## src/rtl/ctrl_seq.sv

```systemverilog
// Instruction sequencer: fetch/decode/execute loop driving the 8-bit ALU, carry register,
// accumulator and register-file strobes from a synchronous program ROM.
module ctrl_seq #(
  parameter int unsigned PC_W   = 8,
  parameter logic [15:0] IR_RST = 16'hB000
) (
  input  logic            clk,
  input  logic            rst_n,
  input  logic            run_i,
  input  logic [15:0]     instr_i,
  input  logic            cy_i,
  output logic [PC_W-1:0] pc_o,
  output logic [3:0]      alu_op_o,
  output logic            alu_ci_o,
  output logic            alu_b_sel_o,
  output logic [7:0]      imm_o,
  output logic [2:0]      reg_addr_o,
  output logic            acc_we_o,
  output logic            reg_we_o,
  output logic            cy_ce_o,
  output logic            halted_o
);

  localparam logic [2:0] StIdle   = 3'd0;
  localparam logic [2:0] StFetch  = 3'd1;
  localparam logic [2:0] StDecode = 3'd2;
  localparam logic [2:0] StExec   = 3'd3;
  localparam logic [2:0] StHalt   = 3'd4;

  localparam logic [3:0] OpAdd = 4'h0;
  localparam logic [3:0] OpSub = 4'h1;
  localparam logic [3:0] OpMov = 4'h6;
  localparam logic [3:0] OpSta = 4'h7;
  localparam logic [3:0] OpJmp = 4'h8;
  localparam logic [3:0] OpJc  = 4'h9;
  localparam logic [3:0] OpJnc = 4'hA;
  localparam logic [3:0] OpHlt = 4'hF;

  logic [2:0]      state_q, state_d;
  logic [PC_W-1:0] pc_q, pc_d;
  logic [15:0]     ir_q, ir_d;

  logic [3:0]      opcode;
  logic            use_c;
  logic [PC_W-1:0] target;
  logic [PC_W-1:0] pc_inc;
  logic            unused_ir;

  assign opcode    = ir_q[15:12];
  assign use_c     = ir_q[11];
  assign target    = PC_W'(ir_q[7:0]);
  assign pc_inc    = pc_q + PC_W'(1);
  assign unused_ir = ^ir_q[9:8];

  always_ff @(posedge clk or negedge rst_n) begin
    if (!rst_n) begin
      state_q <= StIdle;
      pc_q    <= '0;
      ir_q    <= IR_RST;
    end else begin
      state_q <= state_d;
      pc_q    <= pc_d;
      ir_q    <= ir_d;
    end
  end

  always_comb begin
    state_d = state_q;
    pc_d    = pc_q;
    ir_d    = ir_q;
    case (state_q)
      StIdle:   if (run_i) state_d = StFetch;
      StFetch:  state_d = StDecode;
      StDecode: begin
        ir_d    = instr_i;
        state_d = StExec;
      end
      StExec: begin
        case (opcode)
          OpJmp:   pc_d = target;
          OpJc:    pc_d = cy_i ? target : pc_inc;
          OpJnc:   pc_d = cy_i ? pc_inc : target;
          OpHlt:   pc_d = pc_q;
          default: pc_d = pc_inc;
        endcase
        if (opcode == OpHlt) state_d = StHalt;
        else if (run_i)      state_d = StFetch;
        else                 state_d = StIdle;
      end
      StHalt:   if (!run_i) state_d = StIdle;
      default:  state_d = StIdle;
    endcase
  end

  // Operand/op fields decode continuously from IR; only the strobes are gated by EXEC.
  always_comb begin
    alu_op_o = (opcode <= 4'h5) ? opcode : 4'b1111;
    alu_ci_o = ((opcode == OpAdd) || (opcode == OpSub)) ? (use_c & cy_i) : 1'b0;
    acc_we_o = 1'b0;
    reg_we_o = 1'b0;
    cy_ce_o  = 1'b0;
    if (state_q == StExec) begin
      acc_we_o = (opcode <= OpMov);
      reg_we_o = (opcode == OpSta);
      cy_ce_o  = (opcode == OpAdd);
    end
  end

  assign pc_o        = pc_q;
  assign alu_b_sel_o = ir_q[10];
  assign imm_o       = ir_q[7:0];
  assign reg_addr_o  = ir_q[2:0];
  assign halted_o    = (state_q == StHalt);

endmodule

```

## config.mk

```make
export PLATFORM = asap7
export DESIGN_NAME = ctrl_seq
export DESIGN_NICKNAME = d
export VERILOG_FILES = /design/src/rtl/ctrl_seq.sv
export SDC_FILE = /design/constraint.sdc
export NUM_CORES = 1
export LEC_CHECK = 0
export BUFFER_PORTS_ARGS = -buffer_cell BUFx2_ASAP7_75t_R
export CORE_MARGIN = 1.5
export CORE_UTILIZATION = 57
export CORNER = TC
export DETAILED_ROUTE_END_ITERATION = 7
export PLACE_DENSITY = 0.87
export SETUP_SLACK_MARGIN = 5.0
export SLEW_MARGIN = 20
export SYNTH_ARGS = -nofsm -noshare
export SYNTH_HDL_FRONTEND = slang
export SYNTH_SLANG_ARGS = --single-unit
```

## constraint.sdc

```tcl
# times in ps, capacitances in fF
create_clock -name clk -period 720 [get_ports clk]
set_clock_uncertainty 15 [all_clocks]
set_input_delay 108 -clock clk [delete_from_list [all_inputs] [get_ports clk]]
set_output_delay 108 -clock clk [all_outputs]
set_load 2 [all_outputs]
```

==> impl_metrics.ini, run 1 <==
[drt]
detail_route.iter0.violations = 58
drt-total-wl_um = 416
drc = 0
vias_per_cell = 6.05
wl_per_cell_um = 1.59
ant_nets = 0
dr.pass1.iters = 3
dr_total_vias = 1579

[synth]
synth_compound_area_share_pct = 22.1
synth-simple-area-share_pct = 19.9
synth_comb_area_leader = compound AO/OA/AOI/OAI gates
synthCells = 163
yosys_most_used_dff = DFFASRHQNx1
synth-seq-area-share_pct = 44.0
synth_xor_area_share_pct = 0.744
ys_top_cells_by_area = DFFASRHQNx1 (44%), AO21x1 (8.9%), NOR2x1 (6.5%), INVx1 (5.1%), BUFx2 (4.7%)
synth.largest_area_cell = DFFASRHQNx1
synth_warnings = 1
synth_area_per_cell_um2 = 0.132
syn_area_um2 = 21.5
synth_seq_cells = 25
synth_fa_ha_area_share_pct = 0
synth.top_cell.area_share_pct = 44.0
synth_cell_types = 30
synth-async-reset-ratio_pct = 100

[placed_design]
io_buffers = 46
dp_hpwl_um = 334
place_area_um2 = 25.5
routabilityCongestion = 0.501

[die]
num_rows = 22
start_util_pct = 59.5
core_um2 = 36.2
die_h_um = 9.15
fp.dieW_um = 9.15
die-area_um2 = 83.7
io_pins = 49

[cts]
cts_resized = 0
cts_setup_buffers = 0
tritoncts = done
clk_path_buf_depth = 2
clock_latency_ps = 49
cts_buffers = 3
root_buffer = BUFx2
ctsHtreeMaxLevel = 1
cts.hold.buffers_added = 0
clk_pin_slew_worst_paths_ps = 41
clock-sinks = 25

[setup_path]
cp_cell_sequence = INVx1 -> AND3x1 -> AND5x1 -> BUFx2
required_ps = 597
r2r-start = state_q[1]
rr_endpoint = ir_q[3]
end_kind = output pin
reg2reg_slack_ps = 411
worstPathArrival_ps = 271
path_class = reg2out
r2r_cells = 4
slowest_stage = DFFASRHQNx1
path_max_fanout = 8
cp-start-kind = flop
max_stage_delay_ps = 81

[hold_path]
holdPathStages = 1
hp-start = pc_o[3]
min_to = pc_o[3]
min_path_type = reg2reg

[timing]
finalHoldViolations = 0
period_needed_ps = 394
setup_tns_ps = 0
rsz0062_at_grt = no
tightest_slew_ps = 239
slew_headroom_pct = 25.4
finalCritPeriodShare_pct = 54.7
fmax_mhz = 2540
drv_slew = 0
setup_violations = 0

[cells_and_area]
seq_area_um2 = 9.48
multi_input_area_um2 = 9.21
layout_common_cells = BUFx2 (50), INVx1 (25), DFFASRHQNx1 (25), TIEHIx1 (25), AO21x1 (22)
fillers = 211
layout-drive-gt1-share_pct = 32.3
n_antenna_cell = 0
fin_area_um2 = 25.8
nets = 238
syn_to_final_growth_pct = 19.8
layout_commonest_cell = BUFx2

[power]
ir_worst_vdd_mv = 2.96
power_leakage_uw = 0.0161
powerDensity_nw_per_um2 = 9670

[global_route]
gr-total-overflow = 0
grtUsageTotal_pct = 6.15
grt_start_max_net_pins = 29
grt_pass1_vias = 1526
grt_first_pass_wirelength_um = 699

[run_status]
outcome = finished clean

[job]
max-cap-violations = 0
layer usage:
layer  routed length (µm)  global-route usage [%]  up-vias
M1                      -                       -      612
M2                    138                    12.1      837
M3                    215                    13.0       99
M4                     45                    2.85       31
M5                     16                    1.82        0
M6                      0                       0        0
M7                      0                       0        -
critical path: cells and delay by family, from the launching register on:
| kind | cells | cell delay, ps |
|---|---|---|
| buffers and inverters | 2 | 44 |
| flip-flops | 1 | 81 |
| AND/OR/NAND/NOR | 2 | 96 |
worst max-delay path by stage:
stage               startpoint  endpoint  slack (ps)  cells after the start
detailed placement  state_q[0]   cy_ce_o         389                      4
finish              state_q[0]   cy_ce_o         326                      4
floorplan           state_q[0]   cy_ce_o         417                      3
CTS                 state_q[0]   cy_ce_o         327                      4
global placement    state_q[0]   cy_ce_o         392                      4
global route        state_q[0]   cy_ce_o         318                      4
Yosys cell counts (2+ instances only):
cell,number
OR4x1,2
BUFx4f,3
AND3x1,8
NAND2x1,6
AO32x1,2
AO21x1,22
INVx1,25
NOR2x1,16
OR3x1,3
AND2x2,5
OA21x2,4
DFFASRHQNx1,25
AND5x1,2
OR2x2,3
AO32x2,2
AOI21x1,3
BUFx2,14
OAI22x1,6
stage by stage:
step	cells	utilization, %	hold WS, ps	power [µW]	setup slack, ps
floorplan	187	-	43.6	215	417
global placement	257	70.4	45.9	231	392
detailed placement	257	70.4	47.1	234	389
CTS	261	71.2	45.0	251	327
global route	261	71.2	48.7	259	318
finish	261	71.2	45.4	250	326
cells by family (layout without fill, tap and decap cells):
kind of cell,Yosys count,after routing
other,1,25
AND/OR/NAND/NOR,47,47
XOR/XNOR,1,1
AO/OA/AOI/OAI,44,44
buffers and inverters,45,75
flip-flops,25,25
where the power goes:
| part | switching (µW) | internal, µW | leakage, µW |
|---|---|---|---|
| sequential | 25.9 | 67.2 | 0.00427 |
| clock | 11.9 | 5.70 | 0.000273 |
| combinational | 72.8 | 66.1 | 0.0115 |
flip-flops by register name (all words and copies together) (netlist names):
register,count
ir_q,14
pc_o,8
state_q,3
layout make-up:
class | count | share of cell area (%)
clock buffers | 4 | 1.13
inverters | 25 | 4.24
multi-input cells | 92 | 35.7
flip-flops and latches | 25 | 36.7
well taps | 44 | 4.97
tie cells | 25 | 4.24
repair buffers | 46 | 13.0
Note: power is estimated with default switching activity, not from simulation.
==> run 2, diff against run 1 <==
- ABC_AREA: not set -> 1
- CORE_UTILIZATION: 57 -> 48
- PLACE_DENSITY: 0.87 -> 0.78
- clock period: 720 -> 320 ps (I/O delays scaled with it)
==> run 2 against run 1 <==
Against the previous run: sequential share of layout area is 4.0 points lower; via count rose by 4.2%; design area increased by 12%; largest power group unchanged; critical endpoint is now acc_we_o; sequential power increased by 110%; critical path type unchanged; non-clock buffer count up 23; power up 150%.
==> impl_metrics.ini, run 2 <==
[setup_path]
r2r-start = ir_q[14]
slowest_stage = DFFASRHQNx1
max_stage_delay_ps = 87
reg2reg_slack_ps = 49
r2r_cells = 6
critPathMostFrequentCell = AND3x1
cp-start-kind = flop
path_class = reg2out
end_kind = output pin
path_max_fanout = 4
worstPathArrival_ps = 241
required_ps = 257
cp_cell_sequence = INVx2 -> AND3x1 -> INVx1 -> AND3x1 -> BUFx2
rr_endpoint = pc_o[5]

[global_route]
grt_first_pass_wirelength_um = 679
gr-total-overflow = 0
grt_pass1_vias = 1520
grtUsageTotal_pct = 5.30
grt_start_max_net_pins = 29

[cts]
clk_pin_slew_worst_paths_ps = 43
clock-sinks = 25
root_buffer = BUFx2
ctsHtreeMaxLevel = 1
clock_latency_ps = 50
cts_buffers = 3
clk_path_buf_depth = 2
cts_resized = 0
tritoncts = done

[synth]
syn_area_um2 = 22.3
synth_area_per_cell_um2 = 0.128
synth.largest_area_cell = DFFASRHQNx1
synth_cell_types = 25
synth_seq_cells = 25
synth-simple-area-share_pct = 22.2
synth-async-reset-ratio_pct = 100
synth.top_cell.area_share_pct = 42.5
yosysMostFrequentCell = NOR2x1
synth-seq-area-share_pct = 42.5
yosys_most_used_dff = DFFASRHQNx1
synth_compound_area_share_pct = 20.3
synthCells = 175
synth_fa_ha_area_share_pct = 0
synth_xor_area_share_pct = 2.16
ys_top_cells_by_count = NOR2x1 (28), INVx1 (27), DFFASRHQNx1 (25)
ys_top_cells_by_area = DFFASRHQNx1 (42%), NOR2x1 (11%), AO21x1 (7.4%), OAI21x1 (5.7%), INVx1 (5.3%)
synth_warnings = 1
synth_comb_area_leader = simple AND/OR/NAND/NOR gates

[timing]
fin_ws_ps = 15.8
period_needed_ps = 304
setup_violations = 0
finalCritPeriodShare_pct = 95.1
tightest_slew_ps = 111
finalHoldViolations = 0
fmax_mhz = 3290
drv_slew = 0
setup_tns_ps = 0
slew_headroom_pct = 65.2
rsz0062_at_grt = no

[die]
die-area_um2 = 96.4
start_util_pct = 50.6
fp.dieW_um = 9.82
core_um2 = 44.1
die_h_um = 9.82
io_pins = 49
num_rows = 24

[cells_and_area]
largest_reg_flops = 14
layout_common_cells = BUFx2 (65), NOR2x1 (28), INVx1 (27)
seq_area_um2 = 9.48
n_antenna_cell = 0
largest_register = ir_q
layout_commonest_cell = BUFx2
postLayoutCoreUtil_pct = 65.6
fillers = 261
layout-drive-gt1-share_pct = 33.6
multi_input_area_um2 = 9.97
syn_to_final_growth_pct = 29.6
final_cells = 304
nets = 277

[run_status]
outcome = finished clean

[drt]
ant_nets = 0
dr_total_vias = 1646
wl_per_cell_um = 1.35
detail_route.iter0.violations = 25
drt-total-wl_um = 410
vias_per_cell = 5.41
dr.pass1.iters = 3
drc = 0

[power]
powerDensity_nw_per_um2 = 21500
power_uw = 622
ir_worst_vdd_mv = 4.22
power_leakage_uw = 0.0187

[hold_path]
min_path_type = in2async

[job]
max-cap-violations = 0

[placed_design]
post-place-ws_ps = 55.3
place_inst = 281
io_buffers = 46
dp_hpwl_um = 320
routabilityCongestion = 0.492
## run 2: changes by cell type after synthesis, moves of 3 or more
cell	change
AND2x2	-3
INVx2	+3
AOI21x1	+6
AO21x1	-3
OAI22x1	-6
OR2x2	-3
NAND2x1	+7
NOR2x1	+12
OAI21x1	+11
## run 2: kinds of logic (layout without fill, tap and decap cells)
logic type,Yosys count,in the layout
flops,25,25
xor+xnor,3,3
buf+inv,47,104
simple gates,55,55
compound gates,44,44
other cells,1,25
## run 2: worst max-delay path, delay by kind of cell (launching register included)
kind                   cells  cell delay (ps)
AND/OR/NAND/NOR            2               54
buffers and inverters      3               50
flip-flops                 1               87
## run 2: routing by layer
layer  up-vias  share of wire (%)  track usage, %  wire, µm
M3          85                 49            10.9       202
M1         672                  -               -         -
M5           0                4.1            1.63        17
M2         863                 35            10.8       145
M7           -                  0               0         0
M6           0                  0               0         0
M4          26                 11            2.48        45
## run 2: worst max path at each step
stage,endpoint,cells after the start,start,slack (ps)
global route,cy_ce_o,5,state_q[2],5
CTS,reg_we_o,4,state_q[0],11
floorplan,pc_o[5],7,ir_q[15],77
finish,acc_we_o,5,ir_q[14],16
detailed placement,pc_o[5],6,ir_q[14],55
global placement,pc_o[5],6,ir_q[12],58
## run 2: area by class of cell
| cell class | instances | share of cell area [%] |
|---|---|---|
| Timing Repair Buffer | 69 | 17.7 |
| Clock buffer | 4 | 1.46 |
| Tie cell | 25 | 3.78 |
| Tap cell | 48 | 4.84 |
| Inverter | 31 | 4.94 |
| Sequential cell | 25 | 32.8 |
| Multi-Input combinational cell | 102 | 34.5 |
## run 2: metrics by stage
step / area [µm²] / hold slack [ps]
after floorplan: 23.4 / 6.33
after global placement: 27.1 / 52.3
after detailed placement: 27.1 / 52.5
after CTS: 28.7 / 9.60
after global routing: 28.9 / 7.53
final: 28.9 / 7.53
## run 2: what timing repair did
action / CTS / global route
setup buffers: 0 / 3
setup endpoints to repair: 0 / 3
hold buffers: 16 / 0
endpoints found under the hold margin: 37 / 0
## run 2: where the power goes
part / internal (µW) / total, µW / switching (µW)
Clock: 22.8 / 50.9 / 28.1
Combinational: 166 / 373 / 208
Sequential: 152 / 198 / 46.1
==> run 3, diff against run 2 <==
- ABC_AREA: 1 -> not set
- CORE_UTILIZATION: 48 -> 47
- PLACE_DENSITY: 0.78 -> 0.77
==> run 3 against run 2 <==
Against the previous run: clock-buffer cell count unchanged; highest routed layer unchanged; power decreased by 2.7%; worst setup slack worse by 4.3 ps; sequential power shrank 4%.
==> impl_metrics.ini, run 3 (same netlist as run 1, synthesis figures left out) <==
[drt]
dr_total_vias = 1699
dr.pass1.iters = 2
detail_route.iter0.violations = 47
wl_per_cell_um = 1.46
vias_per_cell = 5.82
ant_nets = 0
drt-total-wl_um = 426
drc = 0

[timing]
finalHoldViolations = 0
slew_headroom_pct = 64.8
fin_ws_ps = 11.5
tightest_slew_ps = 113
setup_violations = 0
finalCritPeriodShare_pct = 96.4
drv_slew = 0
rsz0062_at_grt = no
fmax_mhz = 3240
period_needed_ps = 309
setup_tns_ps = 0

[cells_and_area]
nets = 265
final_cells = 292
n_antenna_cell = 0
syn_to_final_growth_pct = 31.4
layout_common_cells = BUFx2 (65), DFFASRHQNx1 (25), TIEHIx1 (25)
largest_register = ir_q
fillers = 251
largest_reg_flops = 14
fin_area_um2 = 28.3
layout_commonest_cell = BUFx2
layout-drive-gt1-share_pct = 40.6

[cts]
clock-sinks = 25
ctsHtreeMaxLevel = 1
clk_path_buf_depth = 2
clk_pin_slew_worst_paths_ps = 44
root_buffer = BUFx2
tritoncts = done
cts_buffers = 3
clock_latency_ps = 51

[power]
power_uw = 605
power_leakage_uw = 0.0188
ir_worst_vdd_mv = 3.87
powerDensity_nw_per_um2 = 21400

[die]
core_um2 = 43.7
fp.dieW_um = 9.77
start_util_pct = 49.3
die_h_um = 9.77
die-area_um2 = 95.5
num_rows = 24
io_pins = 49

[setup_path]
worstPathArrival_ps = 246
path_max_fanout = 8
end_kind = output pin
cp-start-kind = flop
path_class = reg2out
required_ps = 257

[global_route]
grtUsageTotal_pct = 5.46
grt_pass1_vias = 1562
gr-total-overflow = 0
grt_first_pass_wirelength_um = 710
grt_start_max_net_pins = 29

[placed_design]
routabilityCongestion = 0.493
io_buffers = 46
dp_hpwl_um = 325
place_area_um2 = 26.2
place_inst = 267
post-place-ws_ps = 35.4

[run_status]
outcome = finished clean

[hold_path]
min_path_type = in2async

[job]
max-cap-violations = 0
## run 3: changes by cell type in the layout (fill, tap and decap cells not counted), sizes merged, moves of 6 or more
| cell | delta |
|---|---|
| AOI21 | -6 |
| INV | -6 |
| NAND2 | -6 |
| NOR2 | -12 |
| OAI21 | -11 |
| OAI22 | +6 |
## run 3: power breakdown
part | switching, µW | internal (µW)
Combinational | 188 | 176
Sequential | 39.9 | 151
Clock | 28.1 | 22.8
## run 3: critical path: stages (launching register included)
cell,delay (ps)
DFFASRHQNx1,75
INVx2,19
AND3x4,35
AND5x1,43
BUFx2,23
## run 3: per-layer routing
metal  wire length (µm)  GRT usage [%]  part of all wire [%]
M5                   19           1.85                   4.5
M2                  154           11.6                    36
M3                  217           11.1                    51
M7                    0              0                     0
M6                    0              0                     0
M4                   35           1.96                   8.2
## run 3: path summary, 6_finish.rpt
path | slack, ps | from | end | cells past startpoint
setup / recovery | 11 | state_q[1] | cy_ce_o | 4
hold / removal | 7 | rst_n | ir_q[3] | 2
setup reg to reg | 29 | ir_q[13] | pc_o[7] | 5
hold reg to reg | 44 | pc_o[3] | pc_o[3] | 1
max in group asynchronous | 226 | rst_n | ir_q[15] | 2
min in group clk | 11 | instr_i[11] | ir_q[11] | 3
## run 3: what timing repair did
action	4_1_cts	5_1_grt
hold buffers	16	0
hold endpoints to repair	37	0
gates resized for setup	2	1
endpoints found under the setup margin	3	2
setup buffers	2	3
## run 3: metrics by stage
step | hold slack [ps] | utilization, %
finish | 7.37 | 64.7
global route | 9.73 | 64.7
CTS | 8.45 | 63.9
detailed placement | 47.4 | 59.8
global placement | 47.2 | 59.8
floorplan | 6.33 | -
## run 3: cell type report
cell class / count / area [µm²] / share of cell area [%]
Clock buffer: 4 / 0.423 / 1.49
Inverter: 25 / 1.11 / 3.91
Tie cell: 25 / 1.09 / 3.86
Sequential cell: 25 / 9.48 / 33.5
Tap cell: 48 / 1.40 / 4.94
Timing Repair Buffer: 73 / 5.48 / 19.4
Multi-Input combinational cell: 92 / 9.33 / 33.0
